This run uses the IHP SG13G2 PDK with a modified .lib file. The gates' delay, capacitance and power values were changed, so the results differ from those of the original IHP SG13G2. The other PDK files (.lef, .gds, wire RC) are unchanged.

**src/rtl/reaction_controller.sv**
```systemverilog
// reaction_controller: sequences one reaction-timer round from a Start press
// to a Stop press. Waits a pseudo-random delay, lights the stimulus LED, then
// steps the external BCD counter once per millisecond until Stop or timeout.
// Ports:
//   clk_i           system clock, all state changes on the rising edge
//   rst_i           asynchronous active-high reset
//   start_i/stop_i  debounced synchronous button levels (only rises act)
//   led_o           stimulus light, high only while measuring
//   count_clear_o   one-cycle clear pulse to the counter (ARM)
//   count_step_o    one-cycle enable pulse to the counter, once per ms
//   elapsed_ms_o    binary count of step pulses issued this round
//   false_start_o   Stop pressed before the LED
//   timed_out_o     no Stop within TIMEOUT_MS
//   busy_o          round in progress (ARM, WAIT, MEASURE)
// Latency: Start/Stop rise acts on the edge that samples it; outputs are
// decoded from registers only, so no input reaches an output combinationally.

module reaction_controller #(
  parameter int TICK_DIV     = 50000,
  parameter int MIN_DELAY_MS = 1000,
  parameter int RAND_BITS    = 11,
  parameter int TIMEOUT_MS   = 9999
) (
  input  logic        clk_i,
  input  logic        rst_i,
  input  logic        start_i,
  input  logic        stop_i,
  output logic        led_o,
  output logic        count_clear_o,
  output logic        count_step_o,
  output logic [13:0] elapsed_ms_o,
  output logic        false_start_o,
  output logic        timed_out_o,
  output logic        busy_o
);

  localparam int PW = (TICK_DIV > 1) ? $clog2(TICK_DIV) : 1;
  // Wide enough for MIN_DELAY_MS + 2^RAND_BITS - 1 without overflow.
  localparam int DW = $clog2(MIN_DELAY_MS + (1 << RAND_BITS));

  localparam logic [PW-1:0] TICK_LAST = PW'(TICK_DIV - 1);
  localparam logic [DW-1:0] MIN_DLY   = DW'(MIN_DELAY_MS);
  localparam logic [13:0]   TMO       = 14'(TIMEOUT_MS);
  localparam logic [15:0]   LFSR_SEED = 16'hACE1;

  typedef enum logic [2:0] {
    S_IDLE,
    S_ARM,
    S_WAIT,
    S_MEASURE,
    S_DONE,
    S_FAULT,
    S_TIMEOUT
  } state_t;

  state_t        state_q, state_d;
  logic [PW-1:0] presc_q, presc_d;
  logic [DW-1:0] delay_q, delay_d;
  logic [13:0]   elapsed_q, elapsed_d;
  logic          step_q, step_d;
  logic [15:0]   lfsr_q, lfsr_d;
  logic          start_q, stop_q;

  logic          start_rise;
  logic          stop_rise;
  logic          tick;
  logic [DW-1:0] addend;

  // Rise = low at the previous edge, high at this one.
  assign start_rise = start_i & ~start_q;
  assign stop_rise  = stop_i & ~stop_q;
  assign tick       = (presc_q == TICK_LAST);
  assign addend     = {{(DW - RAND_BITS){1'b0}}, lfsr_q[RAND_BITS-1:0]};

  // Fibonacci LFSR, taps 16,14,13,11; never all-zero from a non-zero seed.
  assign lfsr_d = {lfsr_q[14:0], lfsr_q[15] ^ lfsr_q[13] ^ lfsr_q[12] ^ lfsr_q[10]};

  always_ff @(posedge clk_i or posedge rst_i) begin
    if (rst_i) begin
      state_q <= S_IDLE;
    end else begin
      state_q <= state_d;
    end
  end

  always_ff @(posedge clk_i or posedge rst_i) begin
    if (rst_i) begin
      presc_q   <= '0;
      delay_q   <= '0;
      elapsed_q <= '0;
      step_q    <= 1'b0;
      lfsr_q    <= LFSR_SEED;
      start_q   <= 1'b0;
      stop_q    <= 1'b0;
    end else begin
      presc_q   <= presc_d;
      delay_q   <= delay_d;
      elapsed_q <= elapsed_d;
      step_q    <= step_d;
      lfsr_q    <= lfsr_d;
      start_q   <= start_i;
      stop_q    <= stop_i;
    end
  end

  always_comb begin
    state_d   = state_q;
    presc_d   = tick ? '0 : presc_q + 1'b1;
    delay_d   = delay_q;
    elapsed_d = elapsed_q;
    step_d    = 1'b0;

    unique case (state_q)
      S_IDLE: begin
        if (start_rise) begin
          state_d   = S_ARM;
          elapsed_d = '0;
        end
      end

      S_ARM: begin
        delay_d = MIN_DLY + addend;
        presc_d = '0;
        state_d = S_WAIT;
      end

      S_WAIT: begin
        // A Stop rise beats a coinciding tick.
        if (stop_rise) begin
          state_d = S_FAULT;
        end else if (tick) begin
          if (delay_q == DW'(1)) begin
            state_d = S_MEASURE;
            presc_d = '0;
          end else begin
            delay_d = delay_q - 1'b1;
          end
        end
      end

      S_MEASURE: begin
        // Stop on a tick edge ends the round without issuing that step.
        if (stop_rise) begin
          state_d = S_DONE;
        end else if (tick) begin
          step_d    = 1'b1;
          elapsed_d = elapsed_q + 14'd1;
          if (elapsed_q + 14'd1 == TMO) begin
            state_d = S_TIMEOUT;
          end
        end
      end

      S_DONE, S_FAULT, S_TIMEOUT: begin
        if (start_rise) begin
          state_d   = S_ARM;
          elapsed_d = '0;
        end
      end

      default: begin
        state_d = S_IDLE;
      end
    endcase
  end

  assign led_o         = (state_q == S_MEASURE);
  assign count_clear_o = (state_q == S_ARM);
  assign count_step_o  = step_q;
  assign elapsed_ms_o  = elapsed_q;
  assign false_start_o = (state_q == S_FAULT);
  assign timed_out_o   = (state_q == S_TIMEOUT);
  assign busy_o        = (state_q == S_ARM) || (state_q == S_WAIT) || (state_q == S_MEASURE);

endmodule

```
**config.mk**
```make
export PLATFORM = ihp-sg13g2
export DESIGN_NAME = reaction_controller
export DESIGN_NICKNAME = d
export VERILOG_FILES = /design/src/rtl/reaction_controller.sv
export SDC_FILE = /design/constraint.sdc
export NUM_CORES = 1
export LEC_CHECK = 0
export BUFFER_PORTS_ARGS = -buffer_cell sg13g2_buf_2
export CORE_ASPECT_RATIO = 1.1
export CORE_UTILIZATION = 45
export DETAILED_ROUTE_END_ITERATION = 12
export GPL_TIMING_DRIVEN = 0
export LIB_FILES = /design/modified/sg13g2_stdcell_typ_1p20V_25C.lib
export PLACE_DENSITY = 0.74
export SYNTH_ARGS = -nofsm -noshare
export SYNTH_HDL_FRONTEND = slang
export SYNTH_SLANG_ARGS = --single-unit
export TNS_END_PERCENT = 10
```
**constraint.sdc**
```tcl
create_clock -name clk_i -period 2.1 [get_ports clk_i]
set_input_delay 0.105 -clock clk_i [delete_from_list [all_inputs] [get_ports clk_i]]
set_output_delay 0.105 -clock clk_i [all_outputs]
set_load 0.02 [all_outputs]
```
**ihp-sg13g2_excerpts/config.mk**
```make
# Excerpt of ihp-sg13g2/config.mk
# The design's config.mk overrides what is set with ?=.
export DONT_USE_CELLS += \
sg13g2_lgcp_1 \
sg13g2_sighold \
sg13g2_slgcp_1 \
sg13g2_dfrbp_2
export IO_PLACER_V ?= Metal2
export IO_PLACER_H ?= Metal3
export CORE_MARGIN ?= 17.5
export PLACE_DENSITY ?= 0.65
export MIN_ROUTING_LAYER    ?= Metal2
export MAX_ROUTING_LAYER    ?= Metal5
```
**ihp-sg13g2_excerpts/tech.lef**
```lef
# Excerpt of ihp-sg13g2/lef/sg13g2_tech.lef
LAYER Metal2
  TYPE ROUTING ;
  DIRECTION VERTICAL ;
  PITCH 0.48 ;
  WIDTH 0.20 ;
END Metal2
LAYER Metal3
  TYPE ROUTING ;
  DIRECTION HORIZONTAL ;
  PITCH 0.42 ;
  WIDTH 0.20 ;
END Metal3
LAYER Metal4
  TYPE ROUTING ;
  DIRECTION VERTICAL ;
  PITCH 0.48 ;
  WIDTH 0.20 ;
END Metal4
LAYER Metal5
  TYPE ROUTING ;
  DIRECTION HORIZONTAL ;
  PITCH 0.42 ;
  WIDTH 0.20 ;
END Metal5
# Excerpt of ihp-sg13g2/lef/sg13g2_stdcell.lef
SITE CoreSite
  CLASS CORE ;
  SIZE 0.48 BY 3.78 ;
END CoreSite
```
**ihp-sg13g2_excerpts/setRC.tcl**
```tcl
# Excerpt of ihp-sg13g2/setRC.tcl
# Resistance in kohm and capacitance in pF, per um of wire. Final timing uses extracted values instead.
set_layer_rc -layer Metal2 -resistance 2.53519E-03 -capacitance 1.69121E-04
set_layer_rc -layer Metal3 -resistance 1.54329E-03 -capacitance 1.82832E-04
set_layer_rc -layer Metal4 -resistance 6.31424E-04 -capacitance 1.66454E-04
set_layer_rc -layer Metal5 -resistance 6.84051E-04 -capacitance 8.57431E-05
set_wire_rc -signal -resistance 2.07259E-03 -capacitance 1.73072E-04
set_wire_rc -clock -resistance 2.48603E-03 -capacitance 1.44812E-04
```
**ihp-sg13g2_excerpts/modified/cells.lib**
```liberty
/* modified .lib (not the original values) */
/* An excerpt, not the whole library; the values are the modified ones that the flow read. Cells:
   for some kinds of gate, the type with the most total area after synthesis (run 1). Some cells of
   the worst setup path after synthesis (run 1) are included. Delay tables are given for some arcs
   of that path, cut to the rows and columns near its slews and loads. Of an arc's conditions, only
   those that set its delay on the path are kept. The other tables are samples, cut to their first
   index points. Everything else is left out. */
/* /design/modified/sg13g2_stdcell_typ_1p20V_25C.lib (modified) */
library (sg13g2_stdcell_typ_1p20V_25C) {
  delay_model : table_lookup;
  capacitive_load_unit (1,pf);
  leakage_power_unit : "1pW";
  time_unit : "1ns";
  voltage_unit : "1V";
  nom_voltage : 1.2;
  power_lut_template (POWER_7x7ds1) {
    variable_1 : input_transition_time;
    variable_2 : total_output_net_capacitance;
  }
  lu_table_template (TIMING_DELAY_7x7ds1) {
    variable_1 : input_net_transition;
    variable_2 : total_output_net_capacitance;
  }
  power_lut_template (passive_POWER_7x1ds1) {
    variable_1 : input_transition_time;
  }
  cell (sg13g2_a21oi_1) {
    area : 9.072;
    cell_leakage_power : 225.52;
    pin (Y) {
      direction : "output";
      function : "!((A1*A2)+B1)";
      timing () {
        related_pin : "A1";
        timing_sense : negative_unate;
        timing_type : combinational;
        cell_rise (TIMING_DELAY_7x7ds1) {
          index_1 ("0.0186, 0.0966, 0.174");
          index_2 ("0.001, 0.0234");
          values ( \
            "0.0520703, 0.19836", \
            "0.0806391, 0.23439", \
            "0.0962776, 0.264682" \
          );
        }
      }
    }
    pin (A1) {
      direction : "input";
      capacitance : 0.00247141;
    }
    pin (A2) {
      direction : "input";
      capacitance : 0.00250058;
    }
    pin (B1) {
      direction : "input";
      capacitance : 0.0023602;
    }
  }
  cell (sg13g2_and2_1) {
    area : 9.072;
    cell_leakage_power : 228.433;
    pin (X) {
      direction : "output";
      function : "(A*B)";
    }
    pin (A) {
      direction : "input";
      capacitance : 0.00261884;
    }
    pin (B) {
      direction : "input";
      capacitance : 0.0026122;
    }
  }
  cell (sg13g2_and4_2) {
    area : 16.3296;
    pin (X) {
      direction : "output";
      function : "(A*B*C*D)";
      timing () {
        related_pin : "B";
        timing_sense : positive_unate;
        timing_type : combinational;
        cell_rise (TIMING_DELAY_7x7ds1) {
          index_1 ("0.0186, 0.0966, 0.174");
          index_2 ("0.001, 0.0468, 0.078");
          values ( \
            "0.196368, 0.321754, 0.381352", \
            "0.235337, 0.36064, 0.420797", \
            "0.268452, 0.395174, 0.455457" \
          );
        }
      }
    }
    pin (A) {
      direction : "input";
      capacitance : 0.00244488;
    }
    pin (B) {
      direction : "input";
      capacitance : 0.00256736;
    }
    pin (C) {
      direction : "input";
      capacitance : 0.0025651;
    }
    pin (D) {
      direction : "input";
      capacitance : 0.00257201;
    }
  }
  cell (sg13g2_buf_1) {
    area : 7.2576;
    cell_leakage_power : 176.507;
    pin (X) {
      direction : "output";
      function : "A";
    }
    pin (A) {
      direction : "input";
      capacitance : 0.00230866;
    }
  }
  cell (sg13g2_buf_8) {
    area : 23.5872;
    pin (X) {
      direction : "output";
      function : "A";
      timing () {
        related_pin : "A";
        timing_sense : positive_unate;
        timing_type : combinational;
        cell_fall (TIMING_DELAY_7x7ds1) {
          index_1 ("0.0186, 0.0966");
          index_2 ("0.001, 0.1872");
          values ( \
            "0.0718665, 0.146586", \
            "0.114226, 0.190324" \
          );
        }
      }
    }
    pin (A) {
      direction : "input";
      capacitance : 0.0087371;
    }
  }
  cell (sg13g2_dfrbpq_1) {
    area : 48.9888;
    cell_leakage_power : 857.667;
    pin (Q) {
      direction : "output";
      function : "IQ";
      timing () {
        related_pin : "CLK";
        timing_sense : non_unate;
        timing_type : rising_edge;
        cell_rise (TIMING_DELAY_7x7ds1) {
          index_1 ("0.0186, 0.0966, 0.174");
          index_2 ("0.001, 0.0234");
          values ( \
            "0.200079, 0.283592", \
            "0.24817, 0.332419", \
            "0.281027, 0.36512" \
          );
        }
      }
    }
    pin (CLK) {
      direction : "input";
      capacitance : 0.00293586;
      internal_power () {
        rise_power (passive_POWER_7x1ds1) {
          index_1 ("0.0186, 0.0966, 0.174");
          values ( \
            "0.00751182, 0.00724914, 0.00726709" \
          );
        }
      }
    }
    pin (D) {
      direction : "input";
      capacitance : 0.0015048;
    }
    pin (RESET_B) {
      direction : "input";
      capacitance : 0.00539186;
    }
    ff (IQ,IQN) {
      clear : "RESET_B'";
      clocked_on : "CLK";
      next_state : "D";
    }
  }
  cell (sg13g2_inv_1) {
    area : 5.4432;
    cell_leakage_power : 102.065;
    pin (Y) {
      direction : "output";
      function : "!(A)";
      timing () {
        related_pin : "A";
        timing_sense : negative_unate;
        timing_type : combinational;
        cell_rise (TIMING_DELAY_7x7ds1) {
          index_1 ("0.0186, 0.0966");
          index_2 ("0.001, 0.0234");
          values ( \
            "0.0217986, 0.0899907", \
            "0.0422234, 0.135022" \
          );
        }
      }
    }
    pin (A) {
      direction : "input";
      capacitance : 0.00278143;
    }
  }
  cell (sg13g2_mux2_1) {
    area : 18.144;
    cell_leakage_power : 394.142;
    pin (X) {
      direction : "output";
      function : "(!S*A0)+(S*A1)";
      timing () {
        related_pin : "A0";
        timing_sense : positive_unate;
        timing_type : combinational;
        cell_rise (TIMING_DELAY_7x7ds1) {
          index_1 ("0.0186, 0.0966, 0.174");
          index_2 ("0.001, 0.0234");
          values ( \
            "0.0660981, 0.125182", \
            "0.0958103, 0.155173", \
            "0.116029, 0.176139" \
          );
        }
      }
    }
    pin (A0) {
      direction : "input";
      capacitance : 0.00244688;
    }
    pin (A1) {
      direction : "input";
      capacitance : 0.00253846;
    }
    pin (S) {
      direction : "input";
      capacitance : 0.00444427;
    }
  }
  cell (sg13g2_nand3_1) {
    area : 9.072;
    pin (Y) {
      direction : "output";
      function : "!(A*B*C)";
      timing () {
        related_pin : "C";
        timing_sense : negative_unate;
        timing_type : combinational;
        cell_fall (TIMING_DELAY_7x7ds1) {
          index_1 ("0.0186, 0.0966");
          index_2 ("0.001, 0.0234, 0.039");
          values ( \
            "0.052579, 0.177112, 0.262608", \
            "0.0762615, 0.205862, 0.291816" \
          );
        }
      }
    }
    pin (A) {
      direction : "input";
      capacitance : 0.00287977;
    }
    pin (B) {
      direction : "input";
      capacitance : 0.00300949;
    }
    pin (C) {
      direction : "input";
      capacitance : 0.00297917;
    }
  }
  cell (sg13g2_nand4_1) {
    area : 10.8864;
    cell_leakage_power : 200.542;
    pin (Y) {
      direction : "output";
      function : "!(A*B*C*D)";
      internal_power () {
        related_pin : "D";
        rise_power (POWER_7x7ds1) {
          index_1 ("0.0186, 0.0966");
          index_2 ("0.001, 0.0234");
          values ( \
            "0.00168776, 0.00166065", \
            "0.00154155, 0.00160049" \
          );
        }
      }
    }
    pin (A) {
      direction : "input";
      capacitance : 0.00287103;
    }
    pin (B) {
      direction : "input";
      capacitance : 0.00301034;
    }
    pin (C) {
      direction : "input";
      capacitance : 0.00302907;
    }
    pin (D) {
      direction : "input";
      capacitance : 0.00299934;
    }
  }
  cell (sg13g2_nor2_1) {
    area : 7.2576;
    cell_leakage_power : 142.628;
    pin (Y) {
      direction : "output";
      function : "!(A+B)";
      timing () {
        related_pin : "A";
        timing_sense : negative_unate;
        timing_type : combinational;
        cell_rise (TIMING_DELAY_7x7ds1) {
          index_1 ("0.0186, 0.0966");
          index_2 ("0.001, 0.0234");
          values ( \
            "0.0385921, 0.159084", \
            "0.0603618, 0.187717" \
          );
        }
      }
      internal_power () {
        related_pin : "B";
        rise_power (POWER_7x7ds1) {
          index_1 ("0.0186, 0.0966, 0.174");
          index_2 ("0.001, 0.0234");
          values ( \
            "0.00145998, 0.00173305", \
            "0.00140546, 0.0015675", \
            "0.00150617, 0.00155305" \
          );
        }
      }
    }
    pin (A) {
      direction : "input";
      capacitance : 0.00237173;
    }
    pin (B) {
      direction : "input";
      capacitance : 0.00227687;
    }
  }
  cell (sg13g2_o21ai_1) {
    area : 9.072;
    cell_leakage_power : 221.62;
    pin (Y) {
      direction : "output";
      function : "!((A1+A2)*B1)";
      timing () {
        related_pin : "B1";
        timing_sense : negative_unate;
        timing_type : combinational;
        when : "(!A1 * A2)";
        cell_rise (TIMING_DELAY_7x7ds1) {
          index_1 ("0.0186, 0.0966");
          index_2 ("0.001, 0.0234, 0.039");
          values ( \
            "0.0199206, 0.0789359, 0.118675", \
            "0.0379939, 0.111915, 0.152518" \
          );
        }
      }
    }
    pin (A1) {
      direction : "input";
      capacitance : 0.00289953;
    }
    pin (A2) {
      direction : "input";
      capacitance : 0.00287292;
    }
    pin (B1) {
      direction : "input";
      capacitance : 0.00276028;
    }
  }
  cell (sg13g2_or3_1) {
    area : 12.7008;
    cell_leakage_power : 203.611;
    pin (X) {
      direction : "output";
      function : "(A+B+C)";
      timing () {
        related_pin : "B";
        timing_sense : positive_unate;
        timing_type : combinational;
        cell_fall (TIMING_DELAY_7x7ds1) {
          index_1 ("0.0186, 0.0966");
          index_2 ("0.001, 0.0234");
          values ( \
            "0.101205, 0.160444", \
            "0.123455, 0.182906" \
          );
        }
      }
    }
    pin (A) {
      direction : "input";
      capacitance : 0.0025164;
    }
    pin (B) {
      direction : "input";
      capacitance : 0.0024518;
    }
    pin (C) {
      direction : "input";
      capacitance : 0.00233099;
    }
  }
  cell (sg13g2_xor2_1) {
    area : 14.5152;
    cell_leakage_power : 382.571;
    pin (X) {
      direction : "output";
      function : "(A^B)";
      timing () {
        related_pin : "A";
        timing_sense : non_unate;
        timing_type : combinational;
        cell_rise (TIMING_DELAY_7x7ds1) {
          index_1 ("0.0186, 0.0966");
          index_2 ("0.001, 0.0234, 0.039");
          values ( \
            "0.0481555, 0.156347, 0.230447", \
            "0.0716185, 0.183489, 0.25783" \
          );
        }
      }
    }
    pin (A) {
      direction : "input";
      capacitance : 0.00413659;
    }
    pin (B) {
      direction : "input";
      capacitance : 0.00369764;
    }
  }
}
```
(results with the modified .lib)
==> Cells and area after synthesis (run 1), for the excerpt's cell types <==
{ "synth_cells_by_type": {"columns": ["cell", "count", "total_area_um2"], "rows": [
  ["dfrbpq_1", 64, 3135.3],
  ["nand4_1", 24, 261.3],
  ["nor2_1", 36, 261.3],
  ["o21ai_1", 28, 254.0],
  ["xor2_1", 12, 174.2],
  ["inv_1", 28, 152.4],
  ["nand3_1", 15, 136.1],
  ["a21oi_1", 12, 108.9],
  ["and2_1", 11, 99.8],
  ["or3_1", 6, 76.2],
  ["mux2_1", 3, 54.4],
  ["buf_1", 5, 36.3],
  ["buf_8", 1, 23.6],
  ["and4_2", 1, 16.3],
  ["types not in the excerpt (21)", 137, 1449.3],
  ["all cells", 383, 6239.3]
]} }

==> Slew, load and delay along the worst setup path after synthesis (run 1) <==
No wires, ideal clock.
{ "synth_path_start": {"path_type": "flip-flop to flip-flop", "launch_clk_at_ns": 0.0000} }
{ "synth_arcs": {"columns": ["cell", "arc", "edges", "in_slew_ns", "load_cap_pF", "cell_delay_ns"], "rows": [
  ["dfrbpq_1", "CLK->Q", "rise->rise", 0.0000, 0.0180, 0.2517],
  ["and4_2", "B->X", "rise->rise", 0.1052, 0.0151, 0.2778],
  ["and3_1", "A->X", "rise->rise", 0.0832, 0.0093, 0.1821],
  ["nand3_1", "C->Y", "rise->fall", 0.0730, 0.0036, 0.0840],
  ["buf_4", "A->X", "fall->fall", 0.0707, 0.0358, 0.1274],
  ["buf_8", "A->X", "fall->fall", 0.0490, 0.0258, 0.0984],
  ["or3_1", "B->X", "fall->fall", 0.0299, 0.0027, 0.1089],
  ["o21ai_1", "B1->Y", "fall->rise", 0.0271, 0.0015, 0.0232]
]} }
{ "synth_capture": {"t_arrival_ns": 1.1535, "required_ns": 1.9411, "path_slack_ns": 0.7876} }

(results with the modified .lib)
==> results of run 1 <==
[critical path: stages, from the launching register on]
cell      delay, ps
dfrbpq_1        300
and4_2          320
and3_1          210
nand3_1         100
buf_4           110
buf_1           190
buf_8           150
buf_1           160
a22oi_1         140
o21ai_1          60
[through the flow]
stage                util  hold WS [ps]
floorplan               -           146
global placement    0.477           225
detailed placement  0.487           226
CTS                 0.518           242
global route        0.518           237
finish              0.518           236
[sequential cells by signal, indices dropped and copies added (netlist names)]
register,cells
start_q,1
count_step_o,1
delay_q,12
lfsr_q,16
stop_q,1
elapsed_ms_o,14
state_q,3
presc_q,16
[path summary, 6_finish.rpt]
| kind | from | end | slack, ps |
|---|---|---|---|
| max in group asynchronous | rst_i | presc_q[8]$_DFF_PP0_ | 1160 |
| setup reg to reg | presc_q[0]$_DFF_PP0_ | elapsed_ms_o[3]$_DFFE_PP0P_ | 210 |
| setup / recovery | presc_q[0]$_DFF_PP0_ | elapsed_ms_o[3]$_DFFE_PP0P_ | 210 |
| min in group clk_i | stop_i | stop_q$_DFF_PP0_ | 260 |
| hold / removal | rst_i | lfsr_q[3]$_DFF_PP0_ | 240 |
| hold reg to reg | lfsr_q[2]$_DFF_PP0_ | lfsr_q[3]$_DFF_PP0_ | 270 |
[cell type report]
type / instances / area share
buffer: 9 / 0.0132
clock buffer: 17 / 0.0559
inverter: 28 / 0.0217
multi-input combinational: 282 / 0.408
sequential: 64 / 0.447
timing repair buffer: 44 / 0.0541
[cells in the final DEF, fill, tap and decap left out, types with 2 or more instances in the layout]
cell / Yosys / final
and4_1: 3 / 3
nand3b_1: 3 / 3
nand4_1: 24 / 24
buf_1: 5 / 24
a21o_1: 4 / 4
xnor2_1: 10 / 10
buf_4: 1 / 2
nor4_1: 15 / 15
dfrbpq_1: 64 / 64
xor2_1: 12 / 12
mux2_1: 3 / 3
o21ai_1: 28 / 28
or3_1: 6 / 6
dlygate4sd3_1: 0 / 2
a21oi_1: 12 / 12
and3_1: 5 / 5
mux2_2: 2 / 2
nor3_1: 19 / 19
or4_1: 5 / 5
a22oi_1: 10 / 10
inv_1: 28 / 28
buf_2: 2 / 25
nand2b_1: 10 / 10
nand3_1: 15 / 15
nand2_1: 30 / 30
nor2_1: 36 / 36
a221oi_1: 3 / 3
nor2b_1: 4 / 4
buf_8: 1 / 17
or2_1: 7 / 7
and2_1: 11 / 11
[metal layers]
metal	routed length, um	share of wire	vias to the layer above
Metal5	0	0	-
Metal4	605	0.054	0
Metal3	4830	0.43	107
Metal2	5780	0.52	1360
Metal1	-	-	1535
[power by group through the flow]
stage	clock network [mW]	registers, mW	logic [mW]
final	0.971	1.40	0.754
after global placement	0	1.42	0.680
after CTS	0.989	1.40	0.757
after floorplan	0	1.39	0.491
after global routing	1.05	1.42	0.868
after detailed placement	0	1.41	0.750
[repair_timing]
action                                 in CTS  in global routing
gates resized for setup                     0                  0
hold buffers                                2                  0
setup buffers                               0                  0
endpoints found under the hold margin       3                  0
[logic make-up (layout without fill, tap and decap cells)]
logic type / Yosys count / count (layout) / share of synthesized area
AO/OA/AOI/OAI: 58 / 58 / 0.0930
XOR/XNOR: 22 / 22 / 0.0512
buffers and inverters: 37 / 98 / 0.0393
flip-flops: 64 / 64 / 0.503
multiplexers: 5 / 5 / 0.0151
AND/OR/NAND/NOR: 197 / 197 / 0.299
==> flow_summary.json, run 1 <==
{
  "finalWorstSetupSlack_ps": 211,
  "netSwitchingFraction": 0.299,
  "dp_slack_ps": 242,
  "grt.metal3_usage": 0.101,
  "place_congestion": 0.457,
  "netlist_instances": 383,
  "pwr-share-clk": 0.310,
  "vias": 3002,
  "p_switching_uw": 936,
  "antenna_found_initial": 0,
  "drtAntennaViolNets": 0,
  "hpwl_mm": 8.33,
  "fill_cells": 762,
  "ys_ff_latch": 64,
  "drive_gt1_frac": 0.115,
  "row_count": 32,
  "violations": "max-fanout violations",
  "grt_setup_unrepaired": "no",
  "yosysSeqAreaShare": 0.503,
  "synthTopCellsByCount": "dfrbpq_1, nor2_1, nand2_1",
  "power.density_mw_per_mm2": 446,
  "fin_tns_setup_ps": 0,
  "start_util": 0.461,
  "regArea_mm2": 0.00314,
  "synthFlopType": "dfrbpq_1",
  "grt_busiest_layer": "Metal2",
  "cp-start-kind": "flop",
  "post_drt_wl_per_cell_um": 25.3,
  "finalWirelength_mm": 11.2,
  "worstSetupPathType": "flop to flop",
  "setup_violations": 0,
  "fp.dieArea_mm2": 0.0233,
  "nets": 450,
  "min_period_ps": 1890,
  "clock-sinks": 64,
  "cts_tree": "built",
  "core_area_mm2": 0.0135,
  "multi_input_area_mm2": 0.00286,
  "peakVddDrop_mv": 5.40,
  "maxCapViolCount": 0,
  "place_area_mm2": 0.00659,
  "outcome": "finished with violations",
  "syn_avg_cell_area_um2": 16.3,
  "power.leakage_nw": 642,
  "drv_fanout": 1,
  "synth_most_common_cell": "dfrbpq_1",
  "remaining_drc_errors": 0,
  "hold_class": "input port to async pin",
  "grt_pass1_vias": 3019,
  "fmax_ghz": 0.529,
  "n_antenna_cell": 0,
  "syn-cell-area_mm2": 0.00624,
  "ff2ff_path_depth": 9,
  "p_comb_frac": 0.241,
  "final_cells": 444,
  "grt_use_metal4": 0.000578,
  "drt_first_pass_iters": 4,
  "grt_use_metal2": 0.185,
  "numCtsBuffers": 17,
  "clkTransAtPathRegs_ps": 40,
  "yosys_warnings": 1,
  "io-pin-count": 24,
  "slew_violations": 0,
  "yosysTopAreaCell": "dfrbpq_1",
  "worstPathRequired_ps": 2340,
  "clk_latency_ps": 390,
  "die_y_um": 159,
  "p_int_mw": 2.19,
  "synth_top_area_frac": 0.503,
  "cts-root-buf": "buf_4",
  "worstPathArrival_ps": 2130,
  "cp_max_fo": 8,
  "grt_pass1_wl_mm": 18.6,
  "slew_headroom": 0.865,
  "tightestPinTransition_ps": 339,
  "synth_area_leaders": "dfrbpq_1, nand4_1, nor2_1",
  "synthToLayoutAreaGrowth_pct": 12.4,
  "synthesis.nets": 387,
  "n_tap_cell": 0,
  "drt-vias-per-instance": 6.76,
  "grt_usage": 0.0694,
  "drtIter0Drc": 251,
  "overflow": 0,
  "seqPwrFrac": 0.449,
  "h-tree-depth": 4,
  "final_cell_area_mm2": 0.00701,
  "placedCellCount": 425,
  "hold_viol": 0,
  "power_mw": 3.13,
  "ys_types": 35,
  "die-width_um": 147,
  "fin_skew_ps": 4.39,
  "crit_path_end_kind": "flop",
  "clock_path_buffers": 2,
  "fin_crit_sh": 0.900,
  "grt_max_degree": 17,
  "port_buffers": 23
}
Power figures use the tool's default switching activity.
==> inputs of run 2 (changes only) <==
--- a/config.mk
+++ b/config.mk
@@ -5,13 +5,13 @@
 export SDC_FILE = /design/constraint.sdc
 export NUM_CORES = 1
 export LEC_CHECK = 0
-export BUFFER_PORTS_ARGS = -buffer_cell sg13g2_buf_2
 export CORE_ASPECT_RATIO = 1.1
 export CORE_UTILIZATION = 45
 export DETAILED_ROUTE_END_ITERATION = 12
+export DONT_BUFFER_PORTS = 1
 export GPL_TIMING_DRIVEN = 0
 export LIB_FILES = /design/modified/sg13g2_stdcell_typ_1p20V_25C.lib
-export PLACE_DENSITY = 0.74
+export PLACE_DENSITY = 0.72
 export SYNTH_ARGS = -nofsm -noshare
 export SYNTH_HDL_FRONTEND = slang
 export SYNTH_SLANG_ARGS = --single-unit
(results with the modified .lib)
==> run 2 against run 1 <==
The run still ends with max-fanout violations unresolved. Routed wire length down 2.0%. Total power down 1.5%. Sequential power about the same. Critical endpoint is now elapsed_ms_o[4]$_DFFE_PP0P_.
==> flow_summary.json, run 2 (synthesized netlist as in run 1, its figures left out) <==
{
  "cp_max_fo": 8,
  "row_count": 32,
  "antenna_found_initial": 0,
  "nets": 427,
  "cts.repair.resized": 0,
  "setup_violations": 0,
  "setup.worst_path.start": "presc_q[0]$_DFF_PP0_",
  "die-width_um": 147,
  "p_switching_uw": 919,
  "pwr-share-clk": 0.314,
  "numCtsBuffers": 17,
  "remaining_drc_errors": 0,
  "drv_fanout": 1,
  "worstPathRequired_ps": 2350,
  "slew_headroom": 0.859,
  "place_congestion": 0.446,
  "layout_commonest_cell": "dfrbpq_1",
  "tightestPinTransition_ps": 355,
  "fin_skew_ps": 4.07,
  "core_area_mm2": 0.0135,
  "grt_use_metal2": 0.179,
  "dp_slack_ps": 237,
  "worstSetupPathType": "flop to flop",
  "grt_pass1_wl_mm": 18.6,
  "mostFrequentLayoutCells": "dfrbpq_1, nor2_1, nand2_1, inv_1, o21ai_1",
  "outcome": "finished with violations",
  "hpwl_mm": 8.27,
  "port_buffers": 0,
  "drt_first_pass_iters": 4,
  "n_antenna_cell": 0,
  "wl_metal3_mm": 4.82,
  "ff2ff_path_depth": 9,
  "h-tree-depth": 4,
  "seqPwrFrac": 0.457,
  "grt.metal3_usage": 0.104,
  "final_core_util": 0.503,
  "fill_cells": 758,
  "fmax_ghz": 0.532,
  "power_mw": 3.08,
  "die_y_um": 159,
  "io-pin-count": 24,
  "n_tap_cell": 0,
  "cts-root-buf": "buf_4",
  "grt_busiest_layer": "Metal2",
  "start_util": 0.461,
  "power.leakage_nw": 658,
  "post_drt_wl_per_cell_um": 26.1,
  "clkTransAtPathRegs_ps": 40,
  "place_area_mm2": 0.00638,
  "fin_crit_sh": 0.894,
  "hold_class": "input port to async pin",
  "wl_metal2_mm": 5.60,
  "clock_path_buffers": 2,
  "p_int_mw": 2.16,
  "peakVddDrop_mv": 6.61,
  "drtAntennaViolNets": 0,
  "min_period_ps": 1880,
  "clock-sinks": 64,
  "power.density_mw_per_mm2": 453,
  "cp-start-kind": "flop",
  "grt_pass1_vias": 2965,
  "violations": "max-fanout violations",
  "hold_viol": 0,
  "synthToLayoutAreaGrowth_pct": 9.01,
  "drt-vias-per-instance": 7.13,
  "cts_tree": "built",
  "r2r_slack_ps": 220,
  "finalWorstSetupSlack_ps": 222,
  "grt_usage": 0.0688,
  "placedCellCount": 402,
  "finalWirelength_mm": 11.0,
  "final_cells": 421,
  "drtIter0Drc": 207,
  "post-cts-setup-buffers": 0,
  "p_comb_frac": 0.229,
  "vias": 3001,
  "crit_path_end_kind": "flop",
  "r2r_end": "elapsed_ms_o[4]$_DFFE_PP0P_",
  "fin_tns_setup_ps": 0,
  "grt_use_metal4": 0.000385,
  "rr_startpoint": "presc_q[0]$_DFF_PP0_",
  "netSwitchingFraction": 0.298,
  "grt_max_degree": 17,
  "worstPathArrival_ps": 2120,
  "slew_violations": 0,
  "wl_metal4_um": 549,
  "maxCapViolCount": 0,
  "hold_ws_ps": 111,
  "clk_latency_ps": 390,
  "drive_gt1_frac": 0.0665,
  "final_cell_area_mm2": 0.00680,
  "grt_setup_unrepaired": "no",
  "ctsHoldBuffers": 2,
  "overflow": 0,
  "fp.dieArea_mm2": 0.0233
}
==> run 2: cell types whose count changed in the layout (fill, tap and decap cells not counted) <==
cell and change:
buf_2 -23
==> run 2: how the worst max path moves through the flow <==
stage / end
5_1_grt: elapsed_ms_o[4]$_DFFE_PP0P_
6_report: elapsed_ms_o[4]$_DFFE_PP0P_
3_5_place_dp: elapsed_ms_o[4]$_DFFE_PP0P_
3_3_place_gp: lfsr_q[2]$_DFF_PP0_
2_1_floorplan: count_step_o$_DFF_PP0_
4_1_cts: elapsed_ms_o[4]$_DFFE_PP0P_
==> run 2: routing by layer <==
| metal | share of wire | up-vias |
|---|---|---|
| Metal2 | 0.51 | 1392 |
| Metal3 | 0.44 | 113 |
| Metal4 | 0.050 | 2 |
| Metal5 | 0.00046 | - |
| Metal1 | - | 1494 |
==> run 2: worst max-delay path, cell delays in order (launching register included) <==
cell      delay [ps]
dfrbpq_1         300
and4_2           310
and3_1           210
nand3_1          100
buf_4            120
buf_1            190
buf_8            150
buf_1            150
a22oi_1          140
o21ai_1           50
==> run 2: cell type report <==
type,count,area (um2),share of cell area
flip-flops and latches,64,3140,0.461
multi-input cells,282,2860,0.420
clock buffers,17,392,0.0576
repair buffers,21,171,0.0251
inverters,28,152,0.0224
plain buffers,9,92.5,0.0136
==> run 2: power groups by stage <==
stage / sequential [mW] / combinational [mW] / clock [mW]
5_1_grt: 1.43 / 0.811 / 1.05
2_1_floorplan: 1.39 / 0.491 / 0
3_3_place_gp: 1.43 / 0.633 / 0
4_1_cts: 1.41 / 0.706 / 0.984
3_5_place_dp: 1.42 / 0.702 / 0
6_report: 1.41 / 0.705 / 0.969
==> inputs of run 3 (changes only) <==
--- a/config.mk
+++ b/config.mk
@@ -6,12 +6,12 @@
 export NUM_CORES = 1
 export LEC_CHECK = 0
 export CORE_ASPECT_RATIO = 1.1
-export CORE_UTILIZATION = 45
+export CORE_UTILIZATION = 67
 export DETAILED_ROUTE_END_ITERATION = 12
 export DONT_BUFFER_PORTS = 1
 export GPL_TIMING_DRIVEN = 0
 export LIB_FILES = /design/modified/sg13g2_stdcell_typ_1p20V_25C.lib
-export PLACE_DENSITY = 0.72
+export PLACE_DENSITY = 0.95
 export SYNTH_ARGS = -nofsm -noshare
 export SYNTH_HDL_FRONTEND = slang
 export SYNTH_SLANG_ARGS = --single-unit
==> constraint.sdc (replaced) <==
create_clock -name clk_i -period 2.4 [get_ports clk_i]
set_input_delay 0.12 -clock clk_i [delete_from_list [all_inputs] [get_ports clk_i]]
set_output_delay 0.12 -clock clk_i [all_outputs]
set_load 0.02 [all_outputs]
(results with the modified .lib)
==> run 3 against run 2 <==
Cell area rose by 0.11%. Hold slack improved by 58 ps. The run still ends with max-fanout violations unresolved. Flip-flop and latch count did not move. Critical endpoint is now elapsed_ms_o[3]$_DFFE_PP0P_. Setup slack improved by 300 ps.
==> flow_summary.json, run 3 (synthesized netlist as in run 1, its figures left out) <==
{
  "p_int_mw": 1.89,
  "dp_slack_ps": 535,
  "post_drt_wl_per_cell_um": 26.2,
  "slowest_stage": "and4_2",
  "cp-start-kind": "flop",
  "nets": 428,
  "p_comb_frac": 0.234,
  "netSwitchingFraction": 0.302,
  "rr_startpoint": "presc_q[0]$_DFF_PP0_",
  "grt_usage": 0.0959,
  "finalWirelength_mm": 11.1,
  "slew_violations": 0,
  "cts-root-buf": "buf_4",
  "crit_path_frequent_cell": "buf_1",
  "overflow": 0,
  "hold_class": "input port to async pin",
  "clkTransAtPathRegs_ps": 40,
  "drt-vias-per-instance": 7.34,
  "final_core_util": 0.756,
  "fmax_ghz": 0.532,
  "seqPwrFrac": 0.457,
  "tightestPinTransition_ps": 352,
  "pwr-share-clk": 0.310,
  "slowest_delay_ps": 310,
  "grt_setup_unrepaired": "no",
  "fin_crit_sh": 0.784,
  "finalWorstSetupSlack_ps": 519,
  "power.density_mw_per_mm2": 398,
  "fill_cells": 359,
  "p_switching_uw": 818,
  "place_congestion": 0.467,
  "multi_input_area_mm2": 0.00286,
  "hpwl_mm": 7.97,
  "outcome": "finished with violations",
  "die_y_um": 136,
  "io-pin-count": 24,
  "power_mw": 2.71,
  "setup_violations": 0,
  "clk_latency_ps": 390,
  "fp.dieArea_mm2": 0.0173,
  "synthToLayoutAreaGrowth_pct": 9.13,
  "row_count": 26,
  "r2r_end": "elapsed_ms_o[3]$_DFFE_PP0P_",
  "clock_path_buffers": 2,
  "layout_commonest_cell": "dfrbpq_1",
  "n_antenna_cell": 0,
  "start_util": 0.693,
  "crit_path_end_kind": "flop",
  "min_period_ps": 1880,
  "drt_first_pass_iters": 4,
  "drtAntennaViolNets": 0,
  "vias": 3097,
  "fin_skew_ps": 8.15,
  "drv_fanout": 1,
  "setup.worst_path.start": "presc_q[0]$_DFF_PP0_",
  "n_tap_cell": 0,
  "grt_pass1_wl_mm": 18.5,
  "r2r_slack_ps": 520,
  "cp_max_fo": 8,
  "drive_gt1_frac": 0.0664,
  "core_area_mm2": 0.00901,
  "drtIter0Drc": 480,
  "antenna_found_initial": 0,
  "grt_max_degree": 17,
  "ff2ff_path_depth": 9,
  "mostFrequentLayoutCells": "dfrbpq_1, nor2_1, nand2_1, inv_1, o21ai_1",
  "maxCapViolCount": 0,
  "worstPathArrival_ps": 2120,
  "regArea_mm2": 0.00314,
  "path_cells": "and4_2, and3_1, nand3_1, buf_4, buf_1, buf_8, buf_1, a22oi_1, o21ai_1",
  "remaining_drc_errors": 0,
  "worstSetupPathType": "flop to flop",
  "power.leakage_nw": 282,
  "clock-sinks": 64,
  "cts.repair.resized": 0,
  "post-cts-setup-buffers": 0,
  "port_buffers": 0,
  "hold_viol": 0,
  "h-tree-depth": 4,
  "die-width_um": 127,
  "fin_tns_setup_ps": 0,
  "numCtsBuffers": 17,
  "slew_headroom": 0.860,
  "cts_tree": "built",
  "violations": "max-fanout violations",
  "worstPathRequired_ps": 2640,
  "peakVddDrop_mv": 3.80,
  "grt_pass1_vias": 3003
}
-- run 3: cell count changes in the layout (fill, tap and decap cells not counted), sizes merged --
cell,change
buf,+1
-- run 3: worst max path at each step --
stage,endpoint,slack (ps),cells past startpoint
after global placement,start_q$_DFF_PP0_,330,1
final,elapsed_ms_o[3]$_DFFE_PP0P_,520,9
after detailed placement,elapsed_ms_o[3]$_DFFE_PP0P_,530,9
after CTS,elapsed_ms_o[3]$_DFFE_PP0P_,520,9
after global routing,elapsed_ms_o[10]$_DFFE_PP0P_,390,10
after floorplan,count_step_o$_DFF_PP0_,700,1
-- run 3: layout make-up --
type                    instances  share of cell area
plain buffers                   9              0.0136
clock buffers                  17              0.0576
multi-input cells             282               0.420
inverters                      28              0.0224
repair buffers                 22              0.0261
flip-flops and latches         64               0.460
-- run 3: metrics by stage --
step / cells / hold WS [ps] / area (um2)
finish: 422 / 169 / 6810
global route: 422 / 165 / 6810
CTS: 422 / 177 / 6810
detailed placement: 403 / 162 / 6380
global placement: 383 / 162 / 6240
floorplan: 383 / 161 / 6240
-- run 3: repair_timing --
item	in CTS	in global routing
endpoints found under the setup margin	0	0
endpoints found under the hold margin	4	0
hold buffers	2	0
-- run 3: critical path, delay by kind of cell, from the launching register on --
kind | cells | cell delay, ps
AO/OA/AOI/OAI | 2 | 210
buffers and inverters | 4 | 610
flip-flops | 1 | 300
AND/OR/NAND/NOR | 3 | 620
-- run 3: per-layer routing --
| metal | track usage | wire [um] | vias to the layer above |
|---|---|---|---|
| Metal5 | 0 | 103 | - |
| Metal4 | 0.0106 | 1050 | 11 |
| Metal3 | 0.138 | 4540 | 193 |
| Metal2 | 0.251 | 5390 | 1397 |
| Metal1 | - | - | 1496 |
-- run 3: power groups by stage --
stage / Combinational, mW / Clock (mW) / Sequential (mW)
after detailed placement: 0.604 / 0 / 1.24
after global routing: 0.716 / 0.900 / 1.26
final: 0.634 / 0.840 / 1.24
after floorplan: 0.430 / 0 / 1.22
after global placement: 0.536 / 0 / 1.25
after CTS: 0.624 / 0.852 / 1.24
